<file path="src/rtl/mmio_pkg.sv">
// Shared encodings and request checks for the MMIO bus arbiter.
package mmio_pkg;

   localparam logic [1:0] SZ_NONE = 2'b00;
   localparam logic [1:0] SZ_BYTE = 2'b01;
   localparam logic [1:0] SZ_HALF = 2'b10;
   localparam logic [1:0] SZ_WORD = 2'b11;

   localparam logic RW_READ  = 1'b0;
   localparam logic RW_WRITE = 1'b1;

   typedef enum logic [1:0] {
      IDLE = 2'd0,
      BUSY = 2'd1,
      RESP = 2'd2
   } state_e;

   // A request is legal only with a real size and natural alignment.
   function automatic logic req_valid(input logic [1:0] size, input logic [1:0] addr_lo);
      case (size)
         SZ_BYTE: req_valid = 1'b1;
         SZ_HALF: req_valid = ~addr_lo[0];
         SZ_WORD: req_valid = (addr_lo == 2'b00);
         default: req_valid = 1'b0;
      endcase
   endfunction

endpackage

</file>
<file path="src/rtl/rr_arbiter2.sv">
// Two-way round-robin arbiter; last_grant advances only when a grant is accepted.
module rr_arbiter2 (
   input  logic       clk,
   input  logic       rst_n,
   input  logic [1:0] req,
   input  logic       accept,
   output logic       gnt_valid,
   output logic       gnt_idx
);

   logic last_grant_q;
   logic last_grant_d;

   // Grant selection; on a tie the requester not served last wins.
   always_comb begin
      gnt_valid    = |req;
      gnt_idx      = 1'b0;
      last_grant_d = last_grant_q;
      case (req)
         2'b01:   gnt_idx = 1'b0;
         2'b10:   gnt_idx = 1'b1;
         2'b11:   gnt_idx = ~last_grant_q;
         default: gnt_idx = 1'b0;
      endcase
      if (accept) begin
         last_grant_d = gnt_idx;
      end else begin
         last_grant_d = last_grant_q;
      end
   end

   // Reset value 1 lets m0 win the first tie.
   always_ff @(posedge clk or negedge rst_n) begin
      if (!rst_n) begin
         last_grant_q <= 1'b1;
      end else begin
         last_grant_q <= last_grant_d;
      end
   end

endmodule

</file>
<file path="src/rtl/mmio_bus_arbiter.sv">
// Shares one MMIO slave bus between two requesters with alignment checks,
// a timeout guard and a registered one-cycle acknowledge.
module mmio_bus_arbiter
   import mmio_pkg::*;
#(
   parameter int unsigned TIMEOUT = 15,
   parameter int unsigned ADDR_W  = 32,
   parameter int unsigned DATA_W  = 32
) (
   input  logic              clk,
   input  logic              rst_n,
   input  logic              m0_req,
   input  logic [ADDR_W-1:0] m0_addr,
   input  logic [DATA_W-1:0] m0_wdata,
   input  logic [1:0]        m0_size,
   input  logic              m0_rw,
   output logic [DATA_W-1:0] m0_rdata,
   output logic              m0_ack,
   output logic              m0_err,
   input  logic              m1_req,
   input  logic [ADDR_W-1:0] m1_addr,
   input  logic [DATA_W-1:0] m1_wdata,
   input  logic [1:0]        m1_size,
   input  logic              m1_rw,
   output logic [DATA_W-1:0] m1_rdata,
   output logic              m1_ack,
   output logic              m1_err,
   output logic              s_valid,
   output logic [ADDR_W-1:0] s_addr,
   output logic [DATA_W-1:0] s_wdata,
   output logic [1:0]        s_size,
   output logic              s_rw,
   input  logic [DATA_W-1:0] s_rdata,
   input  logic              s_ready
);

   localparam logic [7:0] T_LAST = 8'(TIMEOUT - 1);

   state_e            state_q, state_d;
   logic [7:0]        tcnt_q, tcnt_d;
   logic              gidx_q, gidx_d;
   logic              s_valid_q, s_valid_d;
   logic [ADDR_W-1:0] s_addr_q, s_addr_d;
   logic [DATA_W-1:0] s_wdata_q, s_wdata_d;
   logic [1:0]        s_size_q, s_size_d;
   logic              s_rw_q, s_rw_d;
   logic [1:0]        ack_q, ack_d;
   logic [1:0]        err_q, err_d;
   logic [DATA_W-1:0] m0_rdata_q, m0_rdata_d;
   logic [DATA_W-1:0] m1_rdata_q, m1_rdata_d;

   logic              arb_valid;
   logic              arb_idx;
   logic              accept;
   logic [ADDR_W-1:0] sel_addr;
   logic [DATA_W-1:0] sel_wdata;
   logic [1:0]        sel_size;
   logic              sel_rw;

   rr_arbiter2 u_arb (
      .clk       (clk),
      .rst_n     (rst_n),
      .req       ({m1_req, m0_req}),
      .accept    (accept),
      .gnt_valid (arb_valid),
      .gnt_idx   (arb_idx)
   );

   // Next-state and datapath for the IDLE/BUSY/RESP transaction sequencer.
   always_comb begin
      state_d    = state_q;
      tcnt_d     = tcnt_q;
      gidx_d     = gidx_q;
      s_valid_d  = s_valid_q;
      s_addr_d   = s_addr_q;
      s_wdata_d  = s_wdata_q;
      s_size_d   = s_size_q;
      s_rw_d     = s_rw_q;
      ack_d      = ack_q;
      err_d      = err_q;
      m0_rdata_d = m0_rdata_q;
      m1_rdata_d = m1_rdata_q;
      accept     = 1'b0;
      sel_addr   = arb_idx ? m1_addr  : m0_addr;
      sel_wdata  = arb_idx ? m1_wdata : m0_wdata;
      sel_size   = arb_idx ? m1_size  : m0_size;
      sel_rw     = arb_idx ? m1_rw    : m0_rw;

      case (state_q)
         IDLE: begin
            if (arb_valid) begin
               accept    = 1'b1;
               gidx_d    = arb_idx;
               s_addr_d  = sel_addr;
               s_wdata_d = sel_wdata;
               s_size_d  = sel_size;
               s_rw_d    = sel_rw;
               tcnt_d    = 8'd0;
               if (req_valid(sel_size, sel_addr[1:0])) begin
                  state_d   = BUSY;
                  s_valid_d = 1'b1;
               end else begin
                  // Rejected requests answer immediately and never reach the slave.
                  state_d          = RESP;
                  ack_d[arb_idx]   = 1'b1;
                  err_d[arb_idx]   = 1'b1;
                  m0_rdata_d       = '0;
                  m1_rdata_d       = '0;
               end
            end else begin
               state_d = IDLE;
            end
         end
         BUSY: begin
            if (s_ready) begin
               state_d       = RESP;
               s_valid_d     = 1'b0;
               ack_d[gidx_q] = 1'b1;
               err_d[gidx_q] = 1'b0;
               if (gidx_q) begin
                  m1_rdata_d = (s_rw_q == RW_WRITE) ? '0 : s_rdata;
               end else begin
                  m0_rdata_d = (s_rw_q == RW_WRITE) ? '0 : s_rdata;
               end
            end else if (tcnt_q == T_LAST) begin
               state_d       = RESP;
               s_valid_d     = 1'b0;
               ack_d[gidx_q] = 1'b1;
               err_d[gidx_q] = 1'b1;
               m0_rdata_d    = '0;
               m1_rdata_d    = '0;
            end else begin
               tcnt_d = tcnt_q + 8'd1;
            end
         end
         RESP: begin
            state_d    = IDLE;
            tcnt_d     = 8'd0;
            ack_d      = 2'b00;
            err_d      = 2'b00;
            m0_rdata_d = '0;
            m1_rdata_d = '0;
         end
         default: begin
            state_d    = IDLE;
            tcnt_d     = 8'd0;
            s_valid_d  = 1'b0;
            ack_d      = 2'b00;
            err_d      = 2'b00;
            m0_rdata_d = '0;
            m1_rdata_d = '0;
         end
      endcase
   end

   // State and output registers; reset abandons any transaction in flight.
   always_ff @(posedge clk or negedge rst_n) begin
      if (!rst_n) begin
         state_q    <= IDLE;
         tcnt_q     <= 8'd0;
         gidx_q     <= 1'b0;
         s_valid_q  <= 1'b0;
         s_addr_q   <= '0;
         s_wdata_q  <= '0;
         s_size_q   <= 2'b00;
         s_rw_q     <= 1'b0;
         ack_q      <= 2'b00;
         err_q      <= 2'b00;
         m0_rdata_q <= '0;
         m1_rdata_q <= '0;
      end else begin
         state_q    <= state_d;
         tcnt_q     <= tcnt_d;
         gidx_q     <= gidx_d;
         s_valid_q  <= s_valid_d;
         s_addr_q   <= s_addr_d;
         s_wdata_q  <= s_wdata_d;
         s_size_q   <= s_size_d;
         s_rw_q     <= s_rw_d;
         ack_q      <= ack_d;
         err_q      <= err_d;
         m0_rdata_q <= m0_rdata_d;
         m1_rdata_q <= m1_rdata_d;
      end
   end

   assign s_valid  = s_valid_q;
   assign s_addr   = s_addr_q;
   assign s_wdata  = s_wdata_q;
   assign s_size   = s_size_q;
   assign s_rw     = s_rw_q;
   assign m0_ack   = ack_q[0];
   assign m1_ack   = ack_q[1];
   assign m0_err   = err_q[0];
   assign m1_err   = err_q[1];
   assign m0_rdata = m0_rdata_q;
   assign m1_rdata = m1_rdata_q;

endmodule

</file>
<file path="config.mk">
export PLATFORM = ihp-sg13g2
export DESIGN_NAME = mmio_bus_arbiter
export DESIGN_NICKNAME = d
export VERILOG_FILES = /design/src/rtl/mmio_pkg.sv /design/src/rtl/rr_arbiter2.sv /design/src/rtl/mmio_bus_arbiter.sv
export SDC_FILE = /design/constraint.sdc
export NUM_CORES = 1
export LEC_CHECK = 0
export ABC_AREA = 1
export BUFFER_PORTS_ARGS = -buffer_cell sg13g2_buf_4
export CAP_MARGIN = 20
export CORE_UTILIZATION = 41
export DETAILED_ROUTE_END_ITERATION = 10
export GPL_TIMING_DRIVEN = 0
export PLACE_DENSITY_LB_ADDON = 0.08
export SYNTH_ARGS = -nofsm -noshare
export SYNTH_HDL_FRONTEND = slang
export SYNTH_SLANG_ARGS = --single-unit
</file>
<file path="constraint.sdc">
create_clock -name clk -period 1.8 [get_ports clk]
set_input_delay 0.18 -clock clk [delete_from_list [all_inputs] [get_ports clk]]
set_output_delay 0.18 -clock clk [all_outputs]
set_load 0.05 [all_outputs]
</file>
After elaboration in Yosys (flattened, before gate mapping):

Index checks and enable logic that the tools add are counted.
W data, S select, Z words.

* bits in registers: 148
* word-level logic and storage cells: 102

* $add $sub $neg: 1
* order comparisons: 4
* reductions and logical operators: 11
* bitwise operators: 9
* muxes and demuxes: 48
* equal/unequal tests: 16

Operator list (count)
* $mux W32: 10
* $pmux W32 S2: 2
* $mux W2: 13
* $mux W8: 3
* $pmux W8 S2: 1
* $pmux W2 S2: 3
* $reduce_and A4 Y1: 3
* $mux W1: 11
* $eq A2 B2 Y1 const B: 5
* $ne A2 B2 Y1 const B: 5
* $ne A3 B3 Y1 const B: 3
* $add A8 B1 Y8 const B: 1
* $eq A8 B4 Y1 const B: 1
* $or A2 B2 Y2: 4
* $pmux W1 S3: 2
* $reduce_and A3 Y1: 2
* $eq A2 B1 Y1 const B: 2
* $logic_not A2 Y1: 2
* $lt A1 B2 Y1 const B: 2
* $not A1 Y1: 3
* $and A2 B2 Y2: 1
* $demux W1 S1: 2
* $ge A1 B1 Y1 const B: 2
* $logic_and A1 B1 Y1: 2
* 4 further kinds: 4

Logic depth before layout (Yosys ltp):

Gate-level depths: netlist (run 1).

* depth after elaboration: 10
* mapped depth: 15
* depth with buffers taken out: 13

Hierarchy:

Synthesis (run 1) repeated with hierarchy kept, for this count alone.

* cell total of the unflattened synthesis: 820
* area total of the unflattened synthesis: 13617.0 µm²

By module, submodules not included
* mmio_bus_arbiter: instances 1, cells an instance 811, area each 13493.7 µm²
* rr_arbiter2: instances 1, cells an instance 9, area each 123.4 µm²

Worst setup path after synthesis (run 1):

No wires, ideal clock.

* path type: input to register
* start: input port m1_req
* end: register m0_rdata_q[0], in the netlist m0_rdata[0]
* path buffers: 4
* setup time: 0.119 ns
* arrival time: 1.067 ns
* cell stages on the path: 13
* slack: 0.614 ns
* required time: 1.681 ns
* cell sequence: buf_4 > nand2_2 > nand2_2 > nand2_2 > nand2_1 > nand2_2 > nand2_2 > buf_8 > nand3_1 > buf_8 > buf_16 > nand2_2 > nand2_2

* cells in the longest elaborated chain, start to end: 9

Ends and longest elaborated chain
* start: declaration: line mmio_bus_arbiter.sv:20 `input logic m1_req,`
* $eq A2 B2 Y1: line rr_arbiter2.sv:19 `case (req)`
* $pmux W1 S2: line rr_arbiter2.sv:19
* $mux W2 or $mux W32 (tied branches): line mmio_bus_arbiter.sv:86, mmio_bus_arbiter.sv:84
* $eq A2 B2 Y1 (tied with other cells): line mmio_pkg.sv:20 `case (size)`
* $pmux W1 S3: line mmio_pkg.sv:20
* $mux W1: line mmio_bus_arbiter.sv:91 `if (arb_valid) begin`
* $mux W1: line mmio_bus_arbiter.sv:89 `case (state_q)`
* $ne A2 B2 Y1 (no source line)
* $reduce_and A4 Y1 (no source line) *
* end signal: assignment: line mmio_bus_arbiter.sv:182 `m0_rdata_q <= m0_rdata_d;`
* end: declaration: line mmio_bus_arbiter.sv:49 `logic [DATA_W-1:0] m0_rdata_q, m0_rdata_d;`

Mark *: on every way between the ends. The rest lies on a longest branch, timed or not. The select of a mux whose other input is x is not followed.
A chain may end at the register's enable or synchronous reset.

Worst setup path in the final report (run 1):

* start: register state_q[1]
* end: register s_wdata_q[15], in the netlist s_wdata[15]

* cells in the longest elaborated chain, start to end: 2

Ends and longest elaborated chain
* start: declaration: line mmio_bus_arbiter.sv:39 `state_e state_q, state_d;`
* start signal: assignment: line mmio_bus_arbiter.sv:172 `state_q <= state_d;`
* $logic_not A2 Y1: line mmio_bus_arbiter.sv:89
* $reduce_and A2 Y1 (no source line)
* end signal: assignment: line mmio_bus_arbiter.sv:177 `s_wdata_q <= s_wdata_d;`
* end: declaration: line mmio_bus_arbiter.sv:44 `logic [DATA_W-1:0] s_wdata_q, s_wdata_d;`

No other way between the ends.

==> results of run 1 <==
timing repair:
action                     4_1_cts  5_1_grt
pin swaps                        0        4
hold buffers                   110        0
setup buffers                    0        3
hold endpoints to repair        62        0
setup endpoints to repair        1       39
resized for setup                1        7
layout by cell type (no fill, tap or decap), types with 2 or more instances in the layout:
master,n
sg13g2_buf_4,314
sg13g2_nor2b_1,33
sg13g2_dlygate4sd3_1,110
sg13g2_buf_1,95
sg13g2_buf_2,19
sg13g2_nand2_1,99
sg13g2_nor2_2,5
sg13g2_inv_4,2
sg13g2_mux2_1,3
sg13g2_a22oi_1,41
sg13g2_nand2b_1,5
sg13g2_dfrbpq_1,148
sg13g2_inv_1,74
sg13g2_nand3_1,34
sg13g2_buf_8,39
sg13g2_buf_16,22
sg13g2_nand4_1,66
sg13g2_o21ai_1,53
sg13g2_nor2_1,10
sg13g2_a21oi_1,11
sg13g2_nand2_2,133
cell usage after synthesis, drive strengths merged:
master	instances	area, µm²
nor2	15	127.0
buf	57	825.6
mux2	3	54.43
and2	1	9.072
o21ai	53	480.8
nor2b	34	312.1
a21o	1	12.70
nand2	232	2166
a21oi	11	99.79
nand2b	5	45.36
nand3	34	308.4
nand4	66	718.5
inv	65	366.5
a22oi	41	444.8
dfrbpq	148	7250
cell families (layout without fill, tap and decap cells):
family	after synthesis	in the layout	synth area share
buffers and inverters	122	676	0.09016
and+or+nand+nor	387	387	0.2788
AOI/OAI and AO/OA	106	106	0.07851
muxes	3	3	0.004117
DFF	148	148	0.5484
registers in the layout, summed over array words and instances (netlist names):
name,cells
ack_q,2
err_q,2
gidx_q,1
m0_rdata,32
m1_rdata,32
s_addr,32
s_rw,1
s_size,2
s_valid,1
s_wdata,32
state_q,2
tcnt_q,8
u_arb.last_grant_q,1
stage by stage:
step / instance area [µm²] / cells / setup WS (ns)
after floorplan: 13220 / 766 / 0.6139
after global placement: 17650 / 1071 / 0.3098
after detailed placement: 18190 / 1146 / -0.04487
after CTS: 21560 / 1317 / 0.002828
after global routing: 21600 / 1320 / 0.01314
final: 21600 / 1320 / 0.1361
final cells by class:
cell class                 count  share of cell area
inverter                      65             0.01697
sequential                   148              0.3357
timing repair buffer         493              0.3150
clock buffer                  49             0.06965
clock inverter                12            0.003024
buffer                        57             0.03823
multi-input combinational    496              0.2214
tightest hold or removal path, delay by kind of cell:
kind	cells	cell delay (ns)
buffers and inverters	1	0.06
AOI/OAI and AO/OA	2	0.11
power by group through the flow:
| stage | Combinational [mW] | Sequential [mW] | Clock, mW |
|---|---|---|---|
| 2_1_floorplan | 2.18 | 7.81 | 0 |
| 3_3_place_gp | 5.75 | 6.35 | 0 |
| 3_5_place_dp | 6.03 | 6.34 | 0 |
| 4_1_cts | 6.24 | 6.33 | 3.88 |
| 5_1_grt | 6.69 | 6.42 | 4.05 |
| 6_report | 6.33 | 6.34 | 3.86 |
routing by layer:
metal / GRT usage / up-vias / routed length, µm
Metal3: 0.1910 / 198 / 18880
Metal2: 0.2833 / 3546 / 20490
Metal5: 0 / - / 0
Metal1: - / 3769 / -
Metal4: 0.004519 / 0 / 1274
worst paths after layout:
kind | to | slack [ns] | from | cells after the start
max | s_wdata[15] | 0.14 | state_q[1] | 9
min | s_wdata[16] | 0.02 | m1_wdata[16] | 3
max reg2reg | s_wdata[15] | 0.14 | state_q[1] | 9
min reg2reg | m0_rdata[3] | 0.29 | m0_rdata[3] | 2
max in group asynchronous | m1_rdata[9] | 0.62 | rst_n | 6
min in group asynchronous | tcnt_q[3] | 0.38 | rst_n | 3
==> impl_metrics.tcl, run 1 <==
set metrics [dict create \
    cp_endpoint_kind "flip-flop" \
    die-width_um 214.6 \
    leakage_power_nw 876.4 \
    ys_seq_elements 148 \
    clock-sinks 148 \
    run_status "finished, violations left" \
    initial_core_util 0.4157 \
    report.final.hold_viol_count 0 \
    first_pass_iters 4 \
    n_tap_cell 0 \
    worstPathCellList "nor2_2 > o21ai_1 > buf_1 > nor2_1 > buf_1 > buf_1 > a22oi_1 > o21ai_1 > dlygate4sd3_1" \
    worst_slew_pin_slew_ns 0.2952 \
    seq_area_mm2 0.007250 \
    final.period_utilization 0.9244 \
    postRouteAntennaNets 0 \
    grt_first_pass_wirelength_mm 60.00 \
    floorplan.die_area_mm2 0.04605 \
    layout-area-overhead-vs-synth_pct 63.32 \
    crit_fanout 8 \
    hold_class "input pin to flip-flop" \
    route.vias.total 7513 \
    max-slew-margin-rel 0.8823 \
    drt-vias-per-instance 5.692 \
    fanout_violations 1 \
    p_sw_mw 5.408 \
    pins_over_slew_limit 0 \
    cpMaxStageDelayCell "sg13g2_dlygate4sd3_1" \
    top_level_ports 307 \
    timing.critical_path.from_type "flip-flop" \
    pwr-share-comb 0.383 \
    finalSetupViolations 0 \
    setup_repair_after_global_routing_missed_its_margin "no" \
    routed_wl_mm 40.65 \
    synth.yosys.seq_area_share 0.5484 \
    cts_tree "done" \
    fin_skew_ns 0.004188 \
    hpwl_mm 30.05 \
    clock-root-buffer "sg13g2_buf_8" \
    synth.avg_cell_area_um2 17.26 \
    cts_htree_levels 5 \
    port_buffers 305 \
    synth.net_count 937 \
    number_of_maximum_capacitance_violations 0 \
    power_per_cell_area_mw_per_mm2 764.9 \
    timing.hold.ws_ns 0.01875 \
    criticalPathCategory "flip-flop to flip-flop" \
    timing.setup.tns_ns 0 \
    synth.distinct_cells 24 \
    antenna_cells_inserted 0 \
    clk_transition_reported_paths_ns 0.03 \
    route.detailed.drc 0 \
    grt-ovfl-total 0 \
    critical_path_required_ns 2.05 \
    die-height_um 214.6 \
    path_common_cell "sg13g2_buf_1" \
    cts-buffers-inserted 49 \
    dr.first_iter.drc_count 371 \
    min_period_ns 1.664 \
    utilization 0.6790 \
    maximum_operating_frequency_ghz 0.6010 \
    gp_congestion 0.6058 \
    grt.total_usage 0.1174 \
    mappedNetlistArea_mm2 0.01322 \
    violations "fanout limit" \
    pin_count_of_the_biggest_net_entering_global_routing 17 \
    clock_power_share 0.233 \
    vdd_ir_drop_max_mv 16.05 \
    footprint_of_the_multi_input_gates_mm2 0.004781 \
    core_mm2 0.03181 \
    drt-wirelength-per-cell_um 30.79 \
    seq_power_share 0.384 \
    power.switching_fraction 0.3274 \
    ctsLongestPathBuffers 3 \
    syn_inst 766 \
    grt_antenna_before_repair 0 \
    critical-path-top-delay-family "buffers and inverters" \
    layout-drive-gt1-share 0.4061 \
    fill_cells 1459 \
    yosysWarnings 1 \
    fin_total_pwr_mw 16.52 \
    grt_pass1_vias 8093 \
    worstPathArrival_ns 1.91 \
    row_count 47 \
    cp_num_buf_inv 4 \
    clock_latency_ns 0.37 \
    finish.net_count 1481 \
    power_report.internal_total_mw 11.11 \
    max_stage_delay_ns 0.39 \
]
Power figures use the tool's default switching activity.
==> inputs of run 2 (changes only) <==
==> constraint.sdc (replaced) <==
create_clock -name clk -period 2.05 [get_ports clk]
set_input_delay 0.205 -clock clk [delete_from_list [all_inputs] [get_ports clk]]
set_output_delay 0.205 -clock clk [all_outputs]
set_load 0.05 [all_outputs]
==> run 2 against run 1 <==
Compared with the run above: the flow still finishes with violations (fanout limit); cell count fell by 4.9%; sequential cell count did not move; count of clock-buffer cells in the layout did not move; die area did not move; sequential power fell by 12%; via count fell by 6.6%; sequential share of layout area rose by 1.7 points; critical path type unchanged.
==> impl_metrics.tcl, run 2 (synthesis gave the netlist of run 1 again) <==
set metrics [dict create \
    run_status "finished, violations left" \
    violations "fanout limit" \
    grt_first_pass_wirelength_mm 56.22 \
    worstPathCellList "inv_2 > nand4_1 > o21ai_1 > nor2_2 > nor2b_2 > buf_8 > buf_8 > buf_1 > buf_4 > buf_1 > nand4_1 > nand2_2" \
    route.vias.total 7015 \
    grt_pass1_vias 7642 \
    cp_endpoint_kind "flip-flop" \
    pin_count_of_the_biggest_net_entering_global_routing 17 \
    dr.first_iter.drc_count 281 \
    hold_class "input pin to flip-flop" \
    layout-area-overhead-vs-synth_pct 55.39 \
    max-slew-margin-rel 0.8829 \
    worstPathArrival_ns 2.05 \
    finish.net_count 1416 \
    first_pass_iters 4 \
    cp_num_buf_inv 6 \
    post_cts.resized_instances 0 \
    number_of_maximum_capacitance_violations 0 \
    clock-root-buffer "sg13g2_buf_8" \
    cpMaxStageDelayCell "sg13g2_nand4_1" \
    maximum_operating_frequency_ghz 0.5540 \
    grt_antenna_before_repair 0 \
    grt.total_usage 0.1101 \
    routed_wl_mm 38.13 \
    antenna_cells_inserted 0 \
    pins_over_slew_limit 0 \
    cts_hold_buffers 48 \
    placedInstanceArea_mm2 0.01819 \
    clk_transition_reported_paths_ns 0.03 \
    timing.critical_path.from_type "flip-flop" \
    postRouteAntennaNets 0 \
    cts_tree "done" \
    timing.hold.ws_ns 0.01744 \
    max_stage_delay_ns 0.21 \
    drt-vias-per-instance 5.590 \
    utilization 0.6460 \
    row_count 47 \
    fin_skew_ns 0.004031 \
    power_per_cell_area_mw_per_mm2 693.7 \
    die-width_um 214.6 \
    critical-path-top-delay-family "buffers and inverters" \
    finalSetupViolations 0 \
    route.detailed.drc 0 \
    cts_htree_levels 5 \
    hpwl_mm 30.05 \
    crit_fanout 8 \
    layout_common_cells "sg13g2_buf_4 (314), sg13g2_dfrbpq_1 (148), sg13g2_nand2_2 (133)" \
    final_design_area_no_fill_mm2 0.02055 \
    clock_latency_ns 0.37 \
    gp_congestion 0.6058 \
    top_level_ports 307 \
    critical_path_required_ns 2.30 \
    drt-wirelength-per-cell_um 30.39 \
    port_buffers 305 \
    initial_core_util 0.4157 \
    commonest_non_fill_non_tap_cell_in_the_layout "sg13g2_buf_4" \
    leakage_power_nw 906.9 \
    fanout_violations 1 \
    layout-drive-gt1-share 0.4207 \
    core_mm2 0.03181 \
    grt-ovfl-total 0 \
    post-cts-setup-buffer-count 0 \
    timing.setup.tns_ns 0 \
    vdd_ir_drop_max_mv 21.12 \
    ctsLongestPathBuffers 3 \
    clock-sinks 148 \
    min_period_ns 1.805 \
    placement.setup.worst_slack_ns 0.1801 \
    floorplan.die_area_mm2 0.04605 \
    die-height_um 214.6 \
    final.period_utilization 0.8805 \
    report.final.hold_viol_count 0 \
    setup_repair_after_global_routing_missed_its_margin "no" \
    cts-buffers-inserted 49 \
    worst_slew_pin_slew_ns 0.2936 \
    timing.final.ws_setup_ns 0.2450 \
    n_tap_cell 0 \
    criticalPathCategory "flip-flop to flip-flop" \
]
run 2: per-stage QoR:
step	total power, mW	cells
global route	14.83	1255
global placement	10.63	1071
detailed placement	10.86	1146
finish	14.25	1255
CTS	14.30	1255
floorplan	8.771	766
run 2: final cells by class:
| class | instances | area, µm² |
|---|---|---|
| clock inverters | 12 | 65.32 |
| clock buffers | 49 | 1504 |
| fillers | 1589 | 11260 |
| repair buffers | 428 | 5755 |
| multi-input cells | 496 | 4781 |
| inverters | 65 | 366.5 |
| plain buffers | 57 | 825.6 |
| flip-flops and latches | 148 | 7250 |
run 2: layer usage:
metal	wire [µm]	part of all wire	global-route usage	vias up
Metal2	19140	0.50	0.2592	3234
Metal1	-	-	-	3641
Metal3	18230	0.48	0.1869	140
Metal5	0	0	0	-
Metal4	769	0.020	0.0005769	0
run 2: tightest hold or removal path, stage by stage:
cell and delay, ns:
sg13g2_buf_4 0.06, sg13g2_inv_1 0.03, sg13g2_o21ai_1 0.05
run 2: report_power, final:
| part | internal, mW | switching, mW |
|---|---|---|
| Sequential | 5.19 | 0.364 |
| Combinational | 2.10 | 3.23 |
| Clock | 2.33 | 1.04 |
run 2: path summary, 6_finish.rpt:
| path | slack (ns) | startpoint | to | depth (start not counted) |
|---|---|---|---|---|
| max | 0.25 | tcnt_q[5] | m0_rdata[15] | 12 |
| max in group asynchronous | 0.86 | rst_n | m1_rdata[9] | 6 |
| min in group asynchronous | 0.39 | rst_n | tcnt_q[3] | 3 |
| max reg2reg | 0.25 | tcnt_q[5] | m0_rdata[15] | 12 |
| min | 0.02 | m0_addr[6] | s_addr[6] | 3 |
| min reg2reg | 0.29 | m0_rdata[3] | m0_rdata[3] | 2 |
==> inputs of run 3 (changes only) <==
--- a/config.mk
+++ b/config.mk
@@ -5,9 +5,9 @@
 export SDC_FILE = /design/constraint.sdc
 export NUM_CORES = 1
 export LEC_CHECK = 0
-export ABC_AREA = 1
 export BUFFER_PORTS_ARGS = -buffer_cell sg13g2_buf_4
 export CAP_MARGIN = 20
+export CORE_MARGIN = 20
 export CORE_UTILIZATION = 41
 export DETAILED_ROUTE_END_ITERATION = 10
 export GPL_TIMING_DRIVEN = 0
==> run 3 against run 2 <==
Compared with the run above: the flow still finishes with violations (fanout limit); sequential share of layout area increased by 2.1 points; area after synthesis decreased by 9.5%; worst hold slack got worse by 0.0079 ns; die area decreased by 3.4%; via count decreased by 12%; sequential cell count unchanged; largest power group unchanged.
==> impl_metrics.tcl, run 3 <==
set metrics [dict create \
    initial_core_util 0.4224 \
    dr_wl_metal3_mm 15.12 \
    power.switching_fraction 0.3092 \
    run_status "finished, violations left" \
    clock_power_share 0.232 \
    max-slew-margin-rel 0.8848 \
    layout_common_cells "sg13g2_buf_4 (307), sg13g2_dfrbpq_1 (148), sg13g2_nand2_1 (133)" \
    hold_end "s_wdata[7]" \
    gp_congestion 0.6148 \
    cts-buffers-inserted 49 \
    p_sw_mw 4.479 \
    synth.avg_cell_area_um2 20.68 \
    grt_pass1_vias 6721 \
    worst-r2r-cell-count 11 \
    grt.total_usage 0.1070 \
    cts_htree_levels 5 \
    routed_wl_mm 35.94 \
    timing.setup.tns_ns 0 \
    synth_flop_cell "sg13g2_dfrbpq_1" \
    drt-wirelength-per-cell_um 33.81 \
    yosys-mux-area-fraction 0.1167 \
    criticalPathCategory "flip-flop to flip-flop" \
    routedLengthmetal2_mm 19.45 \
    hold_depth 3 \
    power_per_cell_area_mw_per_mm2 747.8 \
    commonest_non_fill_non_tap_cell_in_the_layout "sg13g2_buf_4" \
    report.final.hold_viol_count 0 \
    clock-sinks 148 \
    footprint_of_the_multi_input_gates_mm2 0.004111 \
    antenna_cells_inserted 0 \
    die-height_um 210.9 \
    hold_class "input pin to flip-flop" \
    syn_inst 579 \
    die-width_um 210.9 \
    clock-root-buffer "sg13g2_buf_8" \
    synth-compound-area-share 0.08574 \
    top_level_ports 307 \
    post_synth_xor_area_fraction 0.001213 \
    maximum_operating_frequency_ghz 0.5517 \
    pins_over_slew_limit 0 \
    synth_comb_area_leader "simple AND/OR/NAND/NOR gates" \
    timing.critical_path.from_type "flip-flop" \
    drt-vias-per-instance 5.819 \
    fill_cells 1232 \
    ys_seq_elements 148 \
    pwr-share-comb 0.381 \
    synth_top_cell_area_share 0.6058 \
    port_buffers 304 \
    fanout_violations 1 \
    vdd_ir_drop_max_mv 8.732 \
    ctsLongestPathBuffers 3 \
    route.detailed.drc 0 \
    layout-area-overhead-vs-synth_pct 61.81 \
    seq_power_share 0.387 \
    fin_total_pwr_mw 14.48 \
    setup_repair_after_global_routing_missed_its_margin "no" \
    core_mm2 0.02834 \
    finish.net_count 1224 \
    floorplan.die_area_mm2 0.04447 \
    row_count 44 \
    pin_count_of_the_biggest_net_entering_global_routing 17 \
    final_design_area_no_fill_mm2 0.01937 \
    yosys-top-cells-area "sg13g2_dfrbpq_1 (61%), sg13g2_mux2_1 (12%), sg13g2_nand2_1 (8.1%), sg13g2_a22oi_1 (6.2%), sg13g2_and2_1 (2.6%)" \
    cts_tree "done" \
    violations "fanout limit" \
    grt_first_pass_wirelength_mm 52.60 \
    route.vias.total 6186 \
    post-cts-setup-buffer-count 0 \
    timing.critical_path.from "state_q[1]" \
    dr.first_iter.drc_count 367 \
    placedInstanceArea_mm2 0.01681 \
    finalSetupViolations 0 \
    worstReg2RegEnd "m0_rdata[5]" \
    cp_endpoint_kind "flip-flop" \
    mappedNetlistArea_mm2 0.01197 \
    synth.net_count 750 \
    critical_path_required_ns 2.30 \
    synth.top_cells.by_count "sg13g2_dfrbpq_1 (148), sg13g2_nand2_1 (133), sg13g2_mux2_1 (77), sg13g2_a22oi_1 (68), sg13g2_and2_1 (34)" \
    synth.distinct_cells 30 \
    first_pass_iters 4 \
    yosysWarnings 1 \
    grt_antenna_before_repair 0 \
    min_from "m1_wdata[7]" \
    reg2reg_from "state_q[1]" \
    postRouteAntennaNets 0 \
    grt-ovfl-total 0 \
    synth_area_leader_cell "sg13g2_dfrbpq_1" \
    number_of_maximum_capacitance_violations 0 \
    routed-wl-metal4_mm 1.367 \
    fin_skew_ns 0.006529 \
    leakage_power_nw 775.4 \
    crit_fanout 8 \
    clock_latency_ns 0.37 \
    min_period_ns 1.813 \
    clk_transition_reported_paths_ns 0.03 \
    final.period_utilization 0.8842 \
    layout-drive-gt1-share 0.3547 \
    n_tap_cell 0 \
    seq_area_mm2 0.007250 \
    hpwl_mm 28.74 \
    yosysMostFrequentCell "sg13g2_dfrbpq_1" \
    synthSimpleGateAreaFrac 0.1396 \
    ff2ff_setup_slack_ns 0.24 \
    worst_slew_pin_slew_ns 0.2888 \
    synth.yosys.seq_area_share 0.6058 \
    power_report.internal_total_mw 10.01 \
    worstPathArrival_ns 2.06 \
]
run 3: cell count changes in the layout (fill, tap and decap cells not counted), moves of 33 or more:
cell / delta
sg13g2_and2_1: +33
sg13g2_mux2_1: +74
sg13g2_nand4_1: -65
sg13g2_nand2_1: +34
sg13g2_inv_1: -54
sg13g2_o21ai_1: -37
sg13g2_nand2_2: -133
run 3: cell type report:
class	instances	area share
clock inverter	12	0.003372
sequential	148	0.3743
buffer	41	0.02922
clock buffer	49	0.07765
inverter	8	0.002248
timing repair buffer	423	0.3010
multi-input combinational	382	0.2123
run 3: worst max-delay path by stage:
stage	slack, ns	cells after the start	to
5_1_grt	0.005	12	s_wdata[7]
2_1_floorplan	0.85	7	m0_rdata[0]
4_1_cts	0.19	12	s_wdata[7]
6_report	0.24	11	m0_rdata[5]
3_5_place_dp	0.21	12	s_wdata[24]
3_3_place_gp	0.62	1	s_addr[19]
run 3: cells by family after synthesis:
kind of cell	after synthesis
DFF	148
muxes	77
and+or+nand+nor	206
buffers and inverters	49
xor gates and xnor gates	1
AOI/OAI and AO/OA	98
run 3: metrics by stage:
step,util,hold WS [ns],instances,setup WS (ns)
after floorplan,-,0.2823,579,0.8478
after detailed placement,0.5930,0.2876,941,0.2104
after global routing,0.6835,0.008273,1063,0.005391
after CTS,0.6835,0.002104,1063,0.1886
final,0.6835,0.009561,1063,0.2373
after global placement,0.5781,0.2826,883,0.6227
run 3: metal layers:
layer   track usage  part of all wire  vias up
Metal4     0.007240             0.038        0
Metal2       0.2740              0.54     2953
Metal3       0.1604              0.42      137
Metal1            -                 -     3096
Metal5            0                 0        -
run 3: timing repair:
item,CTS,global route
gates resized for setup,0,0
hold buffers,61,0
hold endpoints to repair,61,0
run 3: critical path, stage by stage, from the launching register on:
cell             delay (ns)
sg13g2_dfrbpq_1        0.17
sg13g2_buf_4           0.08
sg13g2_buf_1           0.12
sg13g2_nor2b_1         0.10
sg13g2_buf_1           0.13
sg13g2_buf_1           0.19
sg13g2_nand3_1         0.12
sg13g2_nand3_1         0.07
sg13g2_buf_4           0.15
sg13g2_buf_16          0.09
sg13g2_buf_1           0.24
sg13g2_mux2_1          0.22
run 3: power groups by stage:
stage                     clock, mW  sequential [mW]  combinational [mW]
after floorplan                   0             6.95                2.05
after global placement            0             5.59                5.24
after detailed placement          0             5.62                5.47
after CTS                      3.38             5.61                5.55
after global routing           3.53             5.68                5.84
final                          3.35             5.61                5.52
